<file path="src/rtl/mmu_tlb_if.sv">
//==============================================================================
// Module      : mmu_tlb_if
// Description : Request/response, TLB write and TLB probe bundle for mmu_tlb.
// Revision    : 1.0 - initial release
//==============================================================================
`default_nettype none

interface mmu_tlb_if #(
  parameter int IDX_W  = 3,
  parameter int ASID_W = 8
);
  logic              req_valid;
  logic [31:0]       req_vaddr;
  logic              req_store;
  logic              req_ready;
  logic [ASID_W-1:0] cp0_asid;

  logic              resp_valid;
  logic [31:0]       resp_paddr;
  logic              resp_uncached;
  logic [1:0]        resp_exc;

  logic              tlbw_en;
  logic [IDX_W-1:0]  tlbw_index;
  logic [31:0]       tlbw_entryhi;
  logic [31:0]       tlbw_lo0;
  logic [31:0]       tlbw_lo1;

  logic              tlbp_en;
  logic [31:0]       tlbp_entryhi;
  logic              tlbp_done;
  logic              tlbp_hit;
  logic [IDX_W-1:0]  tlbp_index;

  modport master (
    output req_valid, req_vaddr, req_store, cp0_asid,
    output tlbw_en, tlbw_index, tlbw_entryhi, tlbw_lo0, tlbw_lo1,
    output tlbp_en, tlbp_entryhi,
    input  req_ready, resp_valid, resp_paddr, resp_uncached, resp_exc,
    input  tlbp_done, tlbp_hit, tlbp_index
  );

  modport slave (
    input  req_valid, req_vaddr, req_store, cp0_asid,
    input  tlbw_en, tlbw_index, tlbw_entryhi, tlbw_lo0, tlbw_lo1,
    input  tlbp_en, tlbp_entryhi,
    output req_ready, resp_valid, resp_paddr, resp_uncached, resp_exc,
    output tlbp_done, tlbp_hit, tlbp_index
  );
endinterface

`default_nettype wire

</file>
<file path="src/rtl/mmu_tlb.sv">
//==============================================================================
// Module      : mmu_tlb
// Description : Segment decoder plus fully-associative software-loaded joint TLB.
// Revision    : 1.0 - initial release
//==============================================================================
`default_nettype none

module mmu_tlb #(
  parameter int TLB_ENTRIES = 8,
  parameter int IDX_W       = $clog2(TLB_ENTRIES),
  parameter int ASID_W      = 8,
  parameter int MAP_KUSEG   = 1,
  parameter int MAP_KSEG23  = 1
) (
  input  wire logic   clk,
  input  wire logic   rst,
  mmu_tlb_if.slave    bus
);
  localparam logic c_map_kuseg  = (MAP_KUSEG != 0);
  localparam logic c_map_kseg23 = (MAP_KSEG23 != 0);

  logic [18:0]       r_vpn2 [TLB_ENTRIES];
  logic [ASID_W-1:0] r_asid [TLB_ENTRIES];
  logic              r_g    [TLB_ENTRIES];
  logic [19:0]       r_pfn0 [TLB_ENTRIES];
  logic [19:0]       r_pfn1 [TLB_ENTRIES];
  logic [2:0]        r_c0   [TLB_ENTRIES];
  logic [2:0]        r_c1   [TLB_ENTRIES];
  logic              r_d0   [TLB_ENTRIES];
  logic              r_d1   [TLB_ENTRIES];
  logic              r_v0   [TLB_ENTRIES];
  logic              r_v1   [TLB_ENTRIES];

  logic [TLB_ENTRIES-1:0] w_req_match;
  logic [TLB_ENTRIES-1:0] w_prb_match;
  logic                   w_req_hit;
  logic                   w_prb_hit;
  logic [IDX_W-1:0]       w_req_idx;
  logic [IDX_W-1:0]       w_prb_idx;

  logic        w_accept;
  logic        w_use_tlb;
  logic [2:0]  w_seg;
  logic [19:0] w_pfn;
  logic [2:0]  w_c;
  logic        w_d;
  logic        w_v;
  logic [31:0] w_paddr;
  logic        w_uncached;
  logic [1:0]  w_exc;
  logic        w_unused;

  assign w_unused = ^{bus.tlbw_entryhi[12:ASID_W], bus.tlbw_lo0[31:26],
                      bus.tlbw_lo1[31:26], bus.tlbp_entryhi[12:ASID_W]};

  assign w_accept      = bus.req_valid & ~bus.tlbw_en;
  assign bus.req_ready = ~bus.tlbw_en;

  generate
    for (genvar gi = 0; gi < TLB_ENTRIES; gi++) begin : g_match
      assign w_req_match[gi] = (r_vpn2[gi] == bus.req_vaddr[31:13]) &&
                               (r_g[gi] || (r_asid[gi] == bus.cp0_asid));
      assign w_prb_match[gi] = (r_vpn2[gi] == bus.tlbp_entryhi[31:13]) &&
                               (r_g[gi] || (r_asid[gi] == bus.tlbp_entryhi[ASID_W-1:0]));
    end
  endgenerate

  // Scan from the top down so the lowest matching index is the one kept.
  always_comb begin
    w_req_hit = 1'b0;
    w_req_idx = '0;
    w_prb_hit = 1'b0;
    w_prb_idx = '0;
    for (int i = TLB_ENTRIES - 1; i >= 0; i--) begin
      if (w_req_match[i]) begin
        w_req_hit = 1'b1;
        w_req_idx = IDX_W'(i);
      end
      if (w_prb_match[i]) begin
        w_prb_hit = 1'b1;
        w_prb_idx = IDX_W'(i);
      end
    end
  end

  assign w_seg     = bus.req_vaddr[31:29];
  assign w_use_tlb = (~w_seg[2] & c_map_kuseg) | ((w_seg[2:1] == 2'b11) & c_map_kseg23);

  always_comb begin
    w_pfn = bus.req_vaddr[12] ? r_pfn1[w_req_idx] : r_pfn0[w_req_idx];
    w_c   = bus.req_vaddr[12] ? r_c1[w_req_idx]   : r_c0[w_req_idx];
    w_d   = bus.req_vaddr[12] ? r_d1[w_req_idx]   : r_d0[w_req_idx];
    w_v   = bus.req_vaddr[12] ? r_v1[w_req_idx]   : r_v0[w_req_idx];

    w_paddr    = bus.req_vaddr;
    w_uncached = 1'b0;
    w_exc      = 2'b00;
    if (w_seg == 3'b100) begin
      w_paddr = {3'b000, bus.req_vaddr[28:0]};
    end else if (w_seg == 3'b101) begin
      w_paddr    = {3'b000, bus.req_vaddr[28:0]};
      w_uncached = 1'b1;
    end else if (w_use_tlb) begin
      w_paddr = 32'h0;
      if (!w_req_hit) begin
        w_exc = 2'b01;
      end else if (!w_v) begin
        w_exc = 2'b10;
      end else if (bus.req_store && !w_d) begin
        w_exc = 2'b11;
      end else begin
        w_paddr    = {w_pfn, bus.req_vaddr[11:0]};
        w_uncached = (w_c == 3'b010);
      end
    end
  end

  always_ff @(posedge clk) begin
    if (rst) begin
      for (int i = 0; i < TLB_ENTRIES; i++) begin
        r_vpn2[i] <= '0;
        r_asid[i] <= '0;
        r_g[i]    <= 1'b0;
        r_pfn0[i] <= '0;
        r_pfn1[i] <= '0;
        r_c0[i]   <= '0;
        r_c1[i]   <= '0;
        r_d0[i]   <= 1'b0;
        r_d1[i]   <= 1'b0;
        r_v0[i]   <= 1'b0;
        r_v1[i]   <= 1'b0;
      end
      bus.resp_valid    <= 1'b0;
      bus.resp_paddr    <= '0;
      bus.resp_uncached <= 1'b0;
      bus.resp_exc      <= 2'b00;
      bus.tlbp_done     <= 1'b0;
      bus.tlbp_hit      <= 1'b0;
      bus.tlbp_index    <= '0;
    end else begin
      bus.resp_valid <= w_accept;
      if (w_accept) begin
        bus.resp_paddr    <= w_paddr;
        bus.resp_uncached <= w_uncached;
        bus.resp_exc      <= w_exc;
      end
      bus.tlbp_done <= bus.tlbp_en;
      if (bus.tlbp_en) begin
        bus.tlbp_hit   <= w_prb_hit;
        bus.tlbp_index <= w_prb_idx;
      end
      // Probe logic above reads the pre-write contents in the same cycle.
      if (bus.tlbw_en) begin
        r_vpn2[bus.tlbw_index] <= bus.tlbw_entryhi[31:13];
        r_asid[bus.tlbw_index] <= bus.tlbw_entryhi[ASID_W-1:0];
        r_g[bus.tlbw_index]    <= bus.tlbw_lo0[0] & bus.tlbw_lo1[0];
        r_pfn0[bus.tlbw_index] <= bus.tlbw_lo0[25:6];
        r_pfn1[bus.tlbw_index] <= bus.tlbw_lo1[25:6];
        r_c0[bus.tlbw_index]   <= bus.tlbw_lo0[5:3];
        r_c1[bus.tlbw_index]   <= bus.tlbw_lo1[5:3];
        r_d0[bus.tlbw_index]   <= bus.tlbw_lo0[2];
        r_d1[bus.tlbw_index]   <= bus.tlbw_lo1[2];
        r_v0[bus.tlbw_index]   <= bus.tlbw_lo0[1];
        r_v1[bus.tlbw_index]   <= bus.tlbw_lo1[1];
      end
    end
  end

endmodule

`default_nettype wire

</file>
<file path="src/flat_wrapper.sv">
// flat-port wrapper written by rule: the top's interface ports become plain ports
module mmu_tlb_flat 
#(
  parameter int TLB_ENTRIES = 8,
  parameter int IDX_W       = $clog2(TLB_ENTRIES),
  parameter int ASID_W      = 8,
  parameter int MAP_KUSEG   = 1,
  parameter int MAP_KSEG23  = 1
)
  (clk, rst, bus_req_valid, bus_req_vaddr, bus_req_store, bus_cp0_asid, bus_tlbw_en, bus_tlbw_index, bus_tlbw_entryhi, bus_tlbw_lo0, bus_tlbw_lo1, bus_tlbp_en, bus_tlbp_entryhi, bus_req_ready, bus_resp_valid, bus_resp_paddr, bus_resp_uncached, bus_resp_exc, bus_tlbp_done, bus_tlbp_hit, bus_tlbp_index);
  mmu_tlb_if #(.IDX_W(IDX_W), .ASID_W(ASID_W)) bus_i ();
  input  wire logic clk;
  input  wire logic rst;
  input wire logic [$bits(bus_i.req_valid)-1:0] bus_req_valid;
  input wire logic [$bits(bus_i.req_vaddr)-1:0] bus_req_vaddr;
  input wire logic [$bits(bus_i.req_store)-1:0] bus_req_store;
  input wire logic [$bits(bus_i.cp0_asid)-1:0] bus_cp0_asid;
  input wire logic [$bits(bus_i.tlbw_en)-1:0] bus_tlbw_en;
  input wire logic [$bits(bus_i.tlbw_index)-1:0] bus_tlbw_index;
  input wire logic [$bits(bus_i.tlbw_entryhi)-1:0] bus_tlbw_entryhi;
  input wire logic [$bits(bus_i.tlbw_lo0)-1:0] bus_tlbw_lo0;
  input wire logic [$bits(bus_i.tlbw_lo1)-1:0] bus_tlbw_lo1;
  input wire logic [$bits(bus_i.tlbp_en)-1:0] bus_tlbp_en;
  input wire logic [$bits(bus_i.tlbp_entryhi)-1:0] bus_tlbp_entryhi;
  output wire logic [$bits(bus_i.req_ready)-1:0] bus_req_ready;
  output wire logic [$bits(bus_i.resp_valid)-1:0] bus_resp_valid;
  output wire logic [$bits(bus_i.resp_paddr)-1:0] bus_resp_paddr;
  output wire logic [$bits(bus_i.resp_uncached)-1:0] bus_resp_uncached;
  output wire logic [$bits(bus_i.resp_exc)-1:0] bus_resp_exc;
  output wire logic [$bits(bus_i.tlbp_done)-1:0] bus_tlbp_done;
  output wire logic [$bits(bus_i.tlbp_hit)-1:0] bus_tlbp_hit;
  output wire logic [$bits(bus_i.tlbp_index)-1:0] bus_tlbp_index;
  assign bus_i.req_valid = bus_req_valid;
  assign bus_i.req_vaddr = bus_req_vaddr;
  assign bus_i.req_store = bus_req_store;
  assign bus_i.cp0_asid = bus_cp0_asid;
  assign bus_i.tlbw_en = bus_tlbw_en;
  assign bus_i.tlbw_index = bus_tlbw_index;
  assign bus_i.tlbw_entryhi = bus_tlbw_entryhi;
  assign bus_i.tlbw_lo0 = bus_tlbw_lo0;
  assign bus_i.tlbw_lo1 = bus_tlbw_lo1;
  assign bus_i.tlbp_en = bus_tlbp_en;
  assign bus_i.tlbp_entryhi = bus_tlbp_entryhi;
  assign bus_req_ready = bus_i.req_ready;
  assign bus_resp_valid = bus_i.resp_valid;
  assign bus_resp_paddr = bus_i.resp_paddr;
  assign bus_resp_uncached = bus_i.resp_uncached;
  assign bus_resp_exc = bus_i.resp_exc;
  assign bus_tlbp_done = bus_i.tlbp_done;
  assign bus_tlbp_hit = bus_i.tlbp_hit;
  assign bus_tlbp_index = bus_i.tlbp_index;
  mmu_tlb #(.TLB_ENTRIES(TLB_ENTRIES), .IDX_W(IDX_W), .ASID_W(ASID_W), .MAP_KUSEG(MAP_KUSEG), .MAP_KSEG23(MAP_KSEG23)) u_core (.clk(clk), .rst(rst), .bus(bus_i));
endmodule
</file>
<file path="config.mk">
export PLATFORM = asap7
export DESIGN_NAME = mmu_tlb_flat
export DESIGN_NICKNAME = d
export VERILOG_FILES = /design/src/rtl/mmu_tlb_if.sv /design/src/rtl/mmu_tlb.sv /design/src/flat_wrapper.sv
export SDC_FILE = /design/constraint.sdc
export NUM_CORES = 1
export LEC_CHECK = 0
export ABC_CLOCK_PERIOD_IN_PS = 515
export BUFFER_PORTS_ARGS = -buffer_cell BUFx2_ASAP7_75t_R
export CAP_MARGIN = 20
export CORE_MARGIN = 1
export CORE_UTILIZATION = 49
export CORNER = BC
export CTS_CLUSTER_DIAMETER = 5
export CTS_CLUSTER_SIZE = 16
export DETAILED_ROUTE_END_ITERATION = 12
export PLACE_DENSITY = 0.68
export SLEW_MARGIN = 20
export SYNTH_ARGS = -nofsm -noshare
export SYNTH_HDL_FRONTEND = slang
export SYNTH_SLANG_ARGS = --single-unit
</file>
<file path="constraint.sdc">
# times in ps, capacitances in fF
create_clock -name clk -period 515 [get_ports clk]
set_input_delay 51.5 -clock clk [delete_from_list [all_inputs] [get_ports clk]]
set_output_delay 51.5 -clock clk [all_outputs]
set_load 5 [all_outputs]
</file>
<file path="asap7_excerpts/config.mk">
# Excerpt of asap7/config.mk
# A value set with ?= is a default, which the design's own settings replace.
export DONT_USE_CELLS          = *x1p*_ASAP7* *xp*_ASAP7*
export DONT_USE_CELLS          += SDF* ICG*
export IO_PLACER_H             ?= M4
export IO_PLACER_V             ?= M5
export MIN_ROUTING_LAYER       ?= M2
export MIN_CLK_ROUTING_LAYER   ?= M4
export MAX_ROUTING_LAYER       ?= M7
</file>
<file path="asap7_excerpts/tech.lef">
# Excerpt of asap7/lef/asap7_tech_1x_201209.lef
LAYER M2
  TYPE ROUTING ;
  DIRECTION HORIZONTAL ;
  WIDTH 0.018 ;
  PITCH 0.045 0.036 ;
END M2
LAYER M3
  TYPE ROUTING ;
  DIRECTION VERTICAL ;
  PITCH 0.036 ;
  WIDTH 0.018 ;
END M3
LAYER M4
  TYPE ROUTING ;
  DIRECTION HORIZONTAL ;
  PITCH 0.048 ;
  WIDTH 0.024 ;
END M4
LAYER M5
  TYPE ROUTING ;
  DIRECTION VERTICAL ;
  PITCH 0.048 ;
  WIDTH 0.024 ;
END M5
LAYER M6
  TYPE ROUTING ;
  DIRECTION HORIZONTAL ;
  PITCH 0.064 ;
  WIDTH 0.032 ;
END M6
LAYER M7
  TYPE ROUTING ;
  DIRECTION VERTICAL ;
  PITCH 0.064 ;
  WIDTH 0.032 ;
  TYPE ROUTING ;
  DIRECTION VERTICAL ;
END M7
# Excerpt of asap7/lef/asap7sc7p5t_28_R_1x_220121a.lef
SITE asap7sc7p5t
  CLASS CORE ;
  SIZE 0.054 BY 0.270 ;
END asap7sc7p5t
</file>
<file path="asap7_excerpts/setRC.tcl">
# Excerpt of asap7/setRC.tcl
# kohm/um and fF/um, for estimates until the routed wires are extracted.
set_layer_rc -layer M2 -resistance 4.62311E-02 -capacitance 1.84542E-01
set_layer_rc -layer M3 -resistance 3.63251E-02 -capacitance 1.53955E-01
set_layer_rc -layer M4 -resistance 2.03083E-02 -capacitance 1.89434E-01
set_layer_rc -layer M5 -resistance 1.93005E-02 -capacitance 1.71593E-01
set_layer_rc -layer M6 -resistance 1.18619E-02 -capacitance 1.76146E-01
set_layer_rc -layer M7 -resistance 1.25311E-02 -capacitance 1.47030E-01
set_wire_rc -signal -resistance 3.23151E-02 -capacitance 1.73323E-01
set_wire_rc -clock -resistance 5.13971E-02 -capacitance 1.44549E-01
</file>
<file path="asap7_excerpts/cells.lib">
/* An excerpt, not the whole library; the values are those that the flow read. It holds, for a
   selection of cell families, the type with the most total area after synthesis of the first run.
   It also covers part of the worst setup path after layout of the first run. Some of that path's
   arcs have their delay table, with only the index points near the path's slews and loads. Of an
   arc's conditions, only those that set its delay on the path are kept. Units and nominal
   conditions, the same in each file, are given once. Everything else is left out. */
/* asap7/lib/NLDM/asap7sc7p5t_AO_RVT_FF_nldm_211120.lib.gz */
library (asap7sc7p5t_AO_RVT_FF_nldm_211120) {
  delay_model : table_lookup;
  capacitive_load_unit (1,ff);
  leakage_power_unit : "1pW";
  time_unit : "1ps";
  voltage_unit : "1V";
  nom_temperature : 0;
  nom_voltage : 0.77;
  operating_conditions (PVT_0P77V_0C) {
    process : 1;
    temperature : 0;
    voltage : 0.77;
  }
  lu_table_template (delay_template_7x7_x1) {
    variable_1 : input_net_transition;
    variable_2 : total_output_net_capacitance;
  }
  cell (AOI22x1_ASAP7_75t_R) {
    area : 0.1458;
    pin (Y) {
      direction : output;
      function : "(!A1 * !B1) + (!A1 * !B2) + (!A2 * !B1) + (!A2 * !B2)";
      timing () {
        related_pin : "B1";
        timing_sense : negative_unate;
        timing_type : combinational;
        when : "(!A1 * A2 * B2)";
        cell_rise (delay_template_7x7_x1) {
          index_1 ("5, 10, 20");
          index_2 ("1.44, 2.88, 5.76");
          values ( \
            "11.2018, 14.8912, 22.2133", \
            "12.4419, 16.1565, 23.4843", \
            "14.7445, 18.5666, 25.919" \
          );
        }
      }
    }
    pin (A1) {
      direction : input;
      capacitance : 1.19891;
    }
    pin (A2) {
      direction : input;
      capacitance : 1.33496;
    }
    pin (B1) {
      direction : input;
      capacitance : 1.10319;
    }
    pin (B2) {
      direction : input;
      capacitance : 1.24856;
    }
  }
}
/* asap7/lib/NLDM/asap7sc7p5t_INVBUF_RVT_FF_nldm_220122.lib.gz */
library (asap7sc7p5t_INVBUF_RVT_FF_nldm_211120) {
  lu_table_template (delay_template_7x7_x1) {
    variable_1 : input_net_transition;
    variable_2 : total_output_net_capacitance;
  }
  cell (BUFx2_ASAP7_75t_R) {
    area : 0.0729;
    leakage_power () {
      value : 86.9786;
    }
    pin (Y) {
      direction : output;
      function : "A";
    }
    pin (A) {
      direction : input;
      capacitance : 0.577042;
    }
  }
  cell (BUFx3_ASAP7_75t_R) {
    area : 0.08748;
    pin (Y) {
      direction : output;
      function : "A";
      timing () {
        related_pin : "A";
        timing_sense : positive_unate;
        timing_type : combinational;
        cell_rise (delay_template_7x7_x1) {
          index_1 ("20, 40");
          index_2 ("2.88, 5.76");
          values ( \
            "17.495, 20.3944", \
            "21.1285, 24.0605" \
          );
        }
      }
    }
    pin (A) {
      direction : input;
      capacitance : 0.693513;
    }
  }
}
/* asap7/lib/NLDM/asap7sc7p5t_OA_RVT_FF_nldm_211120.lib.gz */
library (asap7sc7p5t_OA_RVT_FF_nldm_211120) {
  lu_table_template (delay_template_7x7_x1) {
    variable_1 : input_net_transition;
    variable_2 : total_output_net_capacitance;
  }
  cell (OA211x2_ASAP7_75t_R) {
    area : 0.11664;
    pin (Y) {
      direction : output;
      function : "(A1 * B * C) + (A2 * B * C)";
      timing () {
        related_pin : "C";
        timing_sense : positive_unate;
        timing_type : combinational;
        when : "(A1 * A2 * B)";
        cell_fall (delay_template_7x7_x1) {
          index_1 ("5, 10");
          index_2 ("1.44, 2.88");
          values ( \
            "27.1437, 30.0481", \
            "28.6706, 31.5883" \
          );
        }
      }
    }
    pin (A1) {
      direction : input;
      capacitance : 0.541166;
    }
    pin (A2) {
      direction : input;
      capacitance : 0.570419;
    }
    pin (B) {
      direction : input;
      capacitance : 0.437017;
    }
    pin (C) {
      direction : input;
      capacitance : 0.447261;
    }
  }
  cell (OA21x2_ASAP7_75t_R) {
    area : 0.10206;
    leakage_power () {
      value : 118.393;
    }
    pin (Y) {
      direction : output;
      function : "(A1 * B) + (A2 * B)";
    }
    pin (A1) {
      direction : input;
      capacitance : 0.618357;
    }
    pin (A2) {
      direction : input;
      capacitance : 0.64849;
    }
    pin (B) {
      direction : input;
      capacitance : 0.636321;
    }
  }
}
/* asap7/lib/NLDM/asap7sc7p5t_SIMPLE_RVT_FF_nldm_211120.lib.gz */
library (asap7sc7p5t_SIMPLE_RVT_FF_nldm_250407) {
  lu_table_template (delay_template_7x7) {
    variable_1 : input_net_transition;
    variable_2 : total_output_net_capacitance;
  }
  cell (AND2x2_ASAP7_75t_R) {
    area : 0.08748;
    pin (Y) {
      direction : output;
      function : "(A * B)";
      timing () {
        related_pin : "B";
        timing_sense : positive_unate;
        timing_type : combinational;
        cell_fall (delay_template_7x7) {
          index_1 ("20, 40");
          index_2 ("1.44, 2.88, 5.76");
          values ( \
            "18.7696, 20.9977, 24.8384", \
            "23.5796, 25.9486, 29.8863" \
          );
        }
      }
    }
    pin (A) {
      direction : input;
      capacitance : 0.565527;
    }
    pin (B) {
      direction : input;
      capacitance : 0.577011;
    }
  }
  cell (NAND2x1_ASAP7_75t_R) {
    area : 0.08748;
    pin (Y) {
      direction : output;
      function : "(!A) + (!B)";
      timing () {
        related_pin : "B";
        timing_sense : negative_unate;
        timing_type : combinational;
        cell_fall (delay_template_7x7) {
          index_1 ("10, 20");
          index_2 ("0.72, 1.44, 2.88");
          values ( \
            "6.2146, 8.04685, 11.0664", \
            "7.52647, 9.95867, 13.8238" \
          );
        }
      }
    }
    pin (A) {
      direction : input;
      capacitance : 1.07898;
    }
    pin (B) {
      direction : input;
      capacitance : 1.08055;
    }
  }
  cell (OR4x1_ASAP7_75t_R) {
    area : 0.10206;
    pin (Y) {
      direction : output;
      function : "(A) + (B) + (C) + (D)";
      timing () {
        related_pin : "C";
        timing_sense : positive_unate;
        timing_type : combinational;
        cell_fall (delay_template_7x7) {
          index_1 ("5, 10, 20");
          index_2 ("0.72, 1.44, 2.88, 5.76, 11.52");
          values ( \
            "25.011, 27.8934, 32.5978, 40.5182, 54.6336", \
            "25.9044, 28.7735, 33.4832, 41.4054, 55.5268", \
            "27.6714, 30.5369, 35.2469, 43.1719, 57.2928" \
          );
        }
      }
    }
    pin (A) {
      direction : input;
      capacitance : 0.65693;
    }
    pin (B) {
      direction : input;
      capacitance : 0.613645;
    }
    pin (C) {
      direction : input;
      capacitance : 0.612334;
    }
    pin (D) {
      direction : input;
      capacitance : 0.630443;
    }
  }
  cell (XNOR2x2_ASAP7_75t_R) {
    area : 0.16038;
    cell_leakage_power : 154.365;
    leakage_power () {
      value : 154.365;
    }
    pin (Y) {
      direction : output;
      function : "(A * B) + (!A * !B)";
    }
    pin (A) {
      direction : input;
      capacitance : 1.08224;
    }
    pin (B) {
      direction : input;
      capacitance : 1.01434;
    }
  }
}
/* asap7/lib/NLDM/asap7sc7p5t_SEQ_RVT_FF_nldm_220123.lib */
library (asap7sc7p5t_SEQ_RVT_FF_nldm_220123) {
  lu_table_template (delay_template_7x7) {
    variable_1 : input_net_transition;
    variable_2 : total_output_net_capacitance;
  }
  cell (DFFHQNx1_ASAP7_75t_R) {
    area : 0.2916;
    leakage_power () {
      value : 150.698;
    }
    pin (QN) {
      direction : output;
      function : "IQN";
      timing () {
        related_pin : "CLK";
        timing_sense : non_unate;
        timing_type : rising_edge;
        cell_rise (delay_template_7x7) {
          index_1 ("5, 10, 20");
          index_2 ("2.88, 5.76, 11.52");
          values ( \
            "42.5329, 51.6495, 67.6078", \
            "44.0722, 53.2093, 69.1807", \
            "46.6707, 55.7888, 71.7458" \
          );
        }
      }
    }
    pin (CLK) {
      direction : input;
      capacitance : 0.52201;
    }
    pin (D) {
      direction : input;
      capacitance : 0.62135;
    }
    ff (IQN,IQNN) {
      clocked_on : "CLK";
      next_state : "!D";
    }
  }
}
</file>
# After elaboration in Yosys (flattened, before gate mapping)
# Memories as Yosys holds them, arrays and structs flattened.
# Index checks and enable logic that the tools add are counted.
# classes
eq_ne,36
n_mux,92
n_bitwise,5
n_reduce_logical,45
# op_table
op,count
$eq 19x19->1,16
$mux 32,6
$eq 8x8->1,16
$mux 3,30
$mux 20,3
$mux 1,45
$reduce_or 20->1,2
$mux 19,1
$reduce_or 19->1,1
$logic_and 1x1->1,17
$logic_or 1x1->1,16
$mux 2,6
$mux 8,1
$reduce_or 8->1,1
$eq 3x3->1 const B,2
$reduce_or 3->1,2
$reduce_or 1->1,5
$eq 3x2->1 const B,1
$and 1x1->1,2
$eq 2x2->1 const B,1
$not 1->1,2
$logic_not 1->1,1
$or 1x1->1,1
# word_totals
regBits,41
mem_bits_rw,624
in_bits,177
out_inout_bits,42
word_cells,196
mem_count,11
# mem_list
memory,depth,width,read_ports,rd_ports_with_merged_regs,wr,line,rtl
u_core.r_pfn0,8,20,1,0,8,mmu_tlb.sv:25,logic [19:0] r_pfn0 [TLB_ENTRIES];
u_core.r_pfn1,8,20,1,0,8,mmu_tlb.sv:26,logic [19:0] r_pfn1 [TLB_ENTRIES];
u_core.r_vpn2,8,19,8,0,8,mmu_tlb.sv:22,logic [18:0] r_vpn2 [TLB_ENTRIES];
u_core.r_asid,8,8,8,0,8,mmu_tlb.sv:23,logic [ASID_W-1:0] r_asid [TLB_ENTRIES];
u_core.r_c0,8,3,1,0,8,mmu_tlb.sv:27,logic [2:0] r_c0 [TLB_ENTRIES];
u_core.r_c1,8,3,1,0,8,mmu_tlb.sv:28,logic [2:0] r_c1 [TLB_ENTRIES];
+5 memories,-,-,-,-,-,-,

# Logic depth before layout (Yosys ltp)
# Gate-level depths: netlist of the first run.
# An unclocked memory read counts as a cell.
# logic_depth
ltp_word,21
ltp_mapped,17
depth_no_buf,13

# Least setup slack after synthesis of the first run
# OpenSTA, ideal clock, no wires.
# synth_timing
path_type,input to register
startpoint,in bus_req_vaddr[25]
endpoint,"reg, netlist name u_core.bus.resp_paddr[10]"
t_arrival_ps,397.2
setup_slack_ps,102.7
cell_stages,15
path_buffers,4
cell_sequence,BUFx2 XNOR2x2 OR5x1 OR5x1 OA33x2 AOI22x1 OA21x2 BUFx2 BUFx3 AOI211x1 OAI21x1 AND4x2 BUFx3 OA211x2 OA21x2
# synth_between
elab_chain_cells,20
word_cells_on_any_way,46
classes_between,eq/ne: 8; mux: 24; reduce/logical: 10; memory: 4
# synth_lines
element,line,rtl
from (decl),flat_wrapper.sv:15,input wire logic [$bits(bus_i.req_vaddr)-1:0] bus_req_vaddr;
$eq 19x19->1,mmu_tlb.sv:61,assign w_req_match[gi] = (r_vpn2[gi] == bus.req_vaddr[31:13]) &&
$logic_and 1x1->1,mmu_tlb.sv:61,
$mux 3 (8 in a row),mmu_tlb.sv:75,if (w_req_match[i]) begin
$mem_v2 8x1 (on tied branches),-,
$mux 1,mmu_tlb.sv:92,w_d = bus.req_vaddr[12] ? r_d1[w_req_idx] : r_d0[w_req_idx];
$logic_not 1->1,mmu_tlb.sv:109,end else if (bus.req_store && !w_d) begin
$logic_and 1x1->1,mmu_tlb.sv:109,
$mux 32,mmu_tlb.sv:109,
$mux 32,mmu_tlb.sv:107,end else if (!w_v) begin
$mux 32 (*),mmu_tlb.sv:105,if (!w_req_hit) begin
$mux 32 (*),mmu_tlb.sv:103,end else if (w_use_tlb) begin
$mux 32 (*),mmu_tlb.sv:100,end else if (w_seg == 3'b101) begin
$mux 32 (*),mmu_tlb.sv:98,if (w_seg == 3'b100) begin
# Every way passes the cells marked *; elsewhere a longest branch is shown, timed or not.
# A chain may end at the register's enable or synchronous reset.

# The excerpt's cells in the synthesized netlist of the first run
# synth_cells_by_type
lib_cell,count,area_um2
DFFHQNx1,665,193.914
OA21x2,593,60.522
XNOR2x2,351,56.293
BUFx2,307,22.380
OA211x2,153,17.846
NAND2x1,145,12.685
OR4x1,121,12.349
AND2x2,111,9.710
BUFx3,26,2.274
AOI22x1,3,0.437
types not in the excerpt (30),1343,137.067
total,3818,525.478

# Worst setup path after layout of the first run, arc by arc
# Extracted parasitics: loads include the wires, and delays are computed at the effective capacitance, not at the whole load.
# layout_launch
path_type,register to register
launch_clk_at_ps,83.0
# layout_path_arcs
lib_cell,pins,edges,wire_delay_in_ps,input_slew_ps,load_cap_fF,arc_delay_ps,t_out_ps
DFFHQNx1,CLK -> QN,rise -> rise,0.0,8.7,6.13,53.4,136.4
XNOR2x2,A -> Y,rise -> fall,1.3,45.3,1.43,32.0,169.7
OR4x1,C -> Y,fall -> fall,0.1,9.2,0.71,25.7,195.5
OR5x1,E -> Y,fall -> fall,0.1,9.7,2.39,38.6,234.2
OA33x2,B2 -> Y,fall -> fall,0.5,20.8,3.58,33.3,268.0
AOI22x1,B1 -> Y,fall -> rise,0.9,18.8,2.47,17.1,286.0
OA21x2,B -> Y,rise -> rise,0.2,23.2,27.24,48.0,334.2
BUFx6f,A -> Y,rise -> rise,17.2,105.5,20.45,30.1,381.4
BUFx3,A -> Y,rise -> rise,8.0,37.8,2.91,20.7,410.2
NAND2x1,B -> Y,rise -> fall,0.2,10.0,0.48,5.6,416.0
OA211x2,C -> Y,fall -> fall,0.0,7.2,0.74,26.4,442.4
OR4x1,C -> Y,fall -> fall,0.1,10.6,3.80,35.3,477.8
AND2x2,B -> Y,fall -> fall,2.0,28.4,0.59,19.4,499.2
AO221x1,B2 -> Y,fall -> fall,0.0,5.7,0.64,19.5,518.7
OA211x2,B -> Y,fall -> fall,0.1,11.2,0.66,26.0,544.8
# layout_capture
t_arrival_ps,544.8
required_ps,585.6
setup_slack_ps,40.7

==> flow_summary.toml, run 1 <==
[routing]
drtIter0Drc = 707
dr.pass1.iters = 4
wl_per_cell_um = 3.160
antenna_left = 0
vias = 38272
drt_wl_total_um = 13920
remaining_drc_errors = 0
dr_wl_m4_um = 1757
m3WireLength_um = 6411
wl_m2_um = 5398
viasPerCell = 8.690

[timing]
max_freq_mhz = 2109
fin_setup_tns_ps = 0
finalHoldViolCount = 0
rsz0062_at_grt = "false"
layout_min_cycle_time_ps = 474.3
drv_slew = 0
setup_ws_ps = 40.74
setup_viol = 0
fin_skew_ps = 11.06
worstMarginPinSlew_ps = 268.2
relSlewSlack = 0.1618
period_share = 0.9209

[pwr]
irDropWorstVdd_v = 0.005682
p_leak_nw = 422.1
p_total_w = 0.006121
power.density_nw_per_um2 = 10350

[final_layout]
drive_above_1_share = 0.4687
nets = 4198
syn_to_final_growth_pct = 12.52
diodes = 0

[grt]
m2_usage = 0.3380
grt_max_degree = 97
grt_use_m3 = 0.2616
grt_pass1_wl_um = 19960
grt-ovfl-total = 0
grt_usage = 0.1352
grt-busiest-layer = "M2"
grt_pass1_vias = 32646
use_m4 = 0.03551

[synth]
synthCells = 3818
ys_ff_latch = 665
netlist_area_um2 = 525.5
async_flop_share = 0
yosysUniqueCellTypes = 40
yosysSeqAreaShare = 0.3690
syn_nets = 3995
synth_warnings = 1
synth_ff_type = "DFFHQNx1"
postSynthAreaPerCell_um2 = 0.1376

[die]
die_h_um = 34.75
core_area_um2 = 1059
initial_core_util = 0.4964
fp.dieW_um = 34.75
die_area_um2 = 1207
num_io_pins = 219
rows = 120

[cts]
cts_max_level = 3
hold_buffers = 157
cts-root-buf = "BUFx8"
insertion_delay_ps = 85
clockBufferDepth = 3
numCtsBuffers = 97
cts_sinks = 665
clkTransAtPathRegs_ps = 12
post-cts-setup-buffers = 0
ctsResizeCount = 0
tritoncts = "done"

[worst_hold_path]
min_from = "bus_tlbw_lo1[2]"
hold_class = "input port to flop"
hold-path-cell-count = 3

[critical_path]
worstSetupPathType = "flop to flop"
required_ps = 586
crit_start = "u_core.r_vpn2[0][18]"
endpoint_kind = "flop"
cp-start-kind = "flop"
ff2ff_path_depth = 14
reg2reg_from = "u_core.r_vpn2[0][18]"
cp_max_fo = 22
arrival_ps = 545

[placement]
gp_congestion = 0.6215
portBuffers = 196
dp_slack_ps = 23.00
hpwl_um = 9064

[flow_run]
cap_violations = 0

[outcome]
status = "finished clean"
==> critical path, stage by stage, from the launching register on <==
cell      delay [ps]
DFFHQNx1          53
XNOR2x2           32
OR4x1             26
OR5x1             39
OA33x2            33
AOI22x1           17
OA21x2            48
BUFx6f            30
BUFx3             21
NAND2x1            6
OA211x2           26
OR4x1             35
AND2x2            19
AO221x1           19
OA211x2           26
==> layout make-up <==
cell class | count | area (um2)
fill | 5313 | 467.2
multi-input combinational | 2604 | 296.7
sequential | 665 | 193.9
clock buffer | 134 | 38.84
timing repair buffer | 447 | 36.22
inverter | 206 | 9.083
tap | 301 | 8.777
clock inverter | 47 | 7.786
==> cells in the mapped netlist, types with 18 or more instances <==
library cell  instances  share of area
AOI211x1             18         0.0060
AO221x1              25         0.0069
OAI22x1              27         0.0075
OA21x2              593           0.12
BUFx2               307          0.043
OR4x1               121          0.024
XOR2x2               62          0.019
NOR2x1               20         0.0033
OAI21x1             506           0.11
AO21x1              181          0.030
DFFHQNx1            665           0.37
AND2x2              111          0.018
OR3x1                53         0.0088
NAND2x1             145          0.024
XNOR2x2             351           0.11
BUFx3                26         0.0043
AND4x1               38         0.0074
OA211x2             153          0.034
OR5x1                43         0.0095
AND3x1              112          0.019
INVx1               205          0.017
==> cell families after synthesis <==
group,count (synthesis),share of synthesized area
and+or+nand+nor,663,0.1188
AOI/OAI and AO/OA,1527,0.3188
buffers and inverters,549,0.06698
DFF,665,0.3690
xor gates and xnor gates,414,0.1264
==> power breakdown <==
| group | internal [W] | switching, W |
|---|---|---|
| Combinational | 0.000352 | 0.000305 |
| Clock | 0.00222 | 0.00112 |
| Sequential | 0.00206 | 0.0000663 |
| Total | 0.00463 | 0.00149 |
==> stage by stage <==
stage                     utilization  instances  area [um2]  hold slack [ps]
after global placement         0.5034       4065       532.9            45.47
after CTS                      0.5583       4403       591.0        0.0001180
after detailed placement       0.5034       4065       532.9            45.76
final                          0.5586       4404       591.3            6.507
after floorplan                     -       3818       525.5            44.74
after global routing           0.5586       4404       591.3            1.696
==> layout by cell type, fill, tap and decap left out, drive strengths merged, types with 121 or more instances in the layout <==
cell,count
XNOR2,352
OR4,121
OA21,593
DFFHQN,665
AO21,181
BUF,581
NAND2,145
OA211,153
OAI21,506
INV,240
==> routing by layer <==
metal  share of wire  up-vias
M2              0.39    21435
M5             0.025        6
M7                 0        -
M6           0.00029        0
M4              0.13      349
M1                 -    13827
M3              0.46     2655
==> flip-flops by register name, indices dropped and copies added, names as in the netlist, 2 cells and up <==
signal                 cells
u_core.r_vpn2            152
u_core.bus.resp_exc        2
u_core.r_v0                8
u_core.bus.resp_paddr     32
u_core.r_pfn1            160
u_core.r_pfn0            160
u_core.bus.tlbp_index      3
u_core.r_asid             64
u_core.r_v1                8
u_core.r_g                 8
u_core.r_c0               24
u_core.r_d1                8
u_core.r_c1               24
u_core.r_d0                8
==> path summary, 6_finish.rpt <==
path / end / slack (ps)
min reg2reg: u_core.r_c1[3][2] / 46
min: u_core.r_d1[2] / 7
max reg2reg: u_core.bus.resp_paddr[18] / 41
max: u_core.bus.resp_paddr[18] / 41
(Power assumes the default switching activity.)
==> run 2, diff against run 1 <==
--- a/config.mk
+++ b/config.mk
@@ -15,6 +15,7 @@
 export CTS_CLUSTER_SIZE = 16
 export DETAILED_ROUTE_END_ITERATION = 12
 export PLACE_DENSITY = 0.68
+export RECOVER_POWER = 100
 export SLEW_MARGIN = 20
 export SYNTH_ARGS = -nofsm -noshare
 export SYNTH_HDL_FRONTEND = slang
==> run 2 against run 1 <==
Against the previous run:
- the flow now finishes with violations (max-capacitance violations, max-slew violations)
- sequential power barely moved
- critical path depth down 1
- sequential share of layout area is 0.12 points higher
- global-route usage unchanged
- combinational power is 2% higher
- routed wire length is essentially flat
- utilization down 0.20 points
- critical path type unchanged
- largest power group unchanged
==> flow_summary.toml, run 2 (synthesis results as in run 1) <==
[timing]
fin_skew_ps = 10.98
period_share = 0.9286
setup_ws_ps = 36.77
relSlewSlack = -0.5824
setup_viol = 0
rsz0062_at_grt = "false"
fin_setup_tns_ps = 0
finalHoldViolCount = 0
layout_min_cycle_time_ps = 478.2
max_freq_mhz = 2091
worstMarginPinSlew_ps = 506.4
drv_slew = 485

[grt]
grt_usage = 0.1352
grt_pass1_wl_um = 19960
grt-ovfl-total = 0
grt_max_degree = 97
grt_pass1_vias = 32646

[cts]
clkTransAtPathRegs_ps = 10
cts_max_level = 3
numCtsBuffers = 97
insertion_delay_ps = 85
clockBufferDepth = 3
cts_sinks = 665
tritoncts = "done"
cts-root-buf = "BUFx8"
post-cts-setup-buffers = 0

[routing]
vias = 38277
drtIter0Drc = 775
dr.pass1.iters = 4
viasPerCell = 8.691
drt_wl_total_um = 13920
antenna_left = 0
wl_per_cell_um = 3.161
remaining_drc_errors = 0

[critical_path]
cp-start-kind = "flop"
critical_path_buf_inv_count = 2
worstSetupPathType = "flop to flop"
crit_family = "compound AO/OA/AOI/OAI gates"
endpoint_kind = "flop"
cp_max_fo = 20
arrival_ps = 546
reg2reg_slack_ps = 37
path_common_cell = "BUFx2"
required_ps = 583
worst_path_max_delay_cell = "DFFHQNx1"
slowest_delay_ps = 53
cp_cell_sequence = "XNOR2x2 > OR4x1 > OR5x1 > OA33x2 > AOI22x1 > OA21x2 > BUFx2 > AOI211x1 > OAI21x1 > AND4x1 > BUFx2 > AO221x1 > OA211x2"

[final_layout]
final_cells = 4404
largestRegisters = "u_core.r_pfn0 (160), u_core.r_pfn1 (160), u_core.r_vpn2 (152)"
syn_to_final_growth_pct = 12.13
final_cell_mix = "665 x DFFHQNx1, 593 x OA21x2, 506 x OAI21x1"
nFillCells = 5346
diodes = 0
nets = 4198
layout_commonest_cell = "DFFHQNx1"
drive_above_1_share = 0.4662

[placement]
portBuffers = 196
post-place-cells = 4065
dp_slack_ps = 23.00
hpwl_um = 9064
gp_congestion = 0.6215

[outcome]
violations = "max-capacitance violations, max-slew violations"
status = "complete, but fails checks"

[pwr]
p_leak_nw = 417.3
clkPwrFrac = 0.544
power.density_nw_per_um2 = 10410
power.switching_w = 0.001493
internal_power_w = 0.004641
p_sw_frac = 0.2434
pwr-share-comb = 0.109
irDropWorstVdd_v = 0.005696
seq_power_share = 0.346
p_total_w = 0.006134

[die]
num_io_pins = 219
fp.dieW_um = 34.75
die_h_um = 34.75
core_area_um2 = 1059
die_area_um2 = 1207
initial_core_util = 0.4964
rows = 120

[worst_hold_path]
hold_class = "input port to flop"

[flow_run]
cap_violations = 7
[run 2: cell count changes in the layout (fill, tap and decap cells not counted)]
cell | before | now
INVx3 | 16 | 14
BUFx8 | 10 | 9
BUFx3 | 60 | 37
INVx1 | 203 | 205
AND4x2 | 1 | 0
BUFx2 | 356 | 395
OR3x1 | 46 | 53
OR3x4 | 7 | 0
BUFx6f | 33 | 19
AND4x1 | 38 | 39
BUFx16f | 91 | 90
[run 2: layer usage]
layer	wire length [um]	global-route usage
M2	5391	0.3380
M6	9	0
M5	343	0.02592
M3	6436	0.2616
M4	1739	0.03551
M7	0	0
[run 2: power by group through the flow]
stage / Clock (W) / Sequential, W / Combinational (W)
floorplan: 0 / 0.00217 / 0.000508
CTS: 0.00335 / 0.00213 / 0.000649
detailed placement: 0 / 0.00217 / 0.000620
global placement: 0 / 0.00217 / 0.000617
finish: 0.00334 / 0.00212 / 0.000670
global route: 0.00343 / 0.00213 / 0.000689
[run 2: worst paths after layout]
path / from / to / cells after the start
worst max register to register: u_core.r_vpn2[0][18] / u_core.bus.resp_paddr[21] / 13
worst max-delay path: u_core.r_vpn2[0][18] / u_core.bus.resp_paddr[21] / 13
worst min-delay path: bus_tlbw_lo0[12] / u_core.r_pfn0[0][6] / 3
worst min register to register: u_core.r_c1[3][2] / u_core.r_c1[3][2] / 2
[run 2: repair_timing]
item | CTS | global route
endpoints found under the setup margin | 0 | 0
gates resized for setup | 0 | 0
hold buffers | 157 | 0
hold endpoints to repair | 612 | 0
[run 2: stage by stage]
stage / instance area [um2] / hold WS (ps) / utilization
CTS: 591.0 / 0.0001180 / 0.5583
global placement: 532.9 / 45.47 / 0.5034
detailed placement: 532.9 / 45.76 / 0.5034
global route: 589.2 / 1.696 / 0.5566
finish: 589.2 / 6.386 / 0.5566
floorplan: 525.5 / 44.74 / -
[run 2: area by class of cell]
class | count | area, um2 | area share
clock buffers | 134 | 38.84 | 0.06592
clock inverters | 47 | 7.786 | 0.01321
inverters | 206 | 9.025 | 0.01532
multi-input cells | 2604 | 296.4 | 0.5030
flip-flops and latches | 665 | 193.9 | 0.3291
well taps | 301 | 8.777 | 0.01490
repair buffers | 447 | 34.51 | 0.05857
[run 2: worst reg2reg max path: stages (launching register included)]
cell,delay (ps)
DFFHQNx1,53
XNOR2x2,33
OR4x1,26
OR5x1,38
OA33x2,34
AOI22x1,18
OA21x2,48
BUFx2,43
AOI211x1,28
OAI21x1,24
AND4x1,33
BUFx2,34
AO221x1,32
OA211x2,20
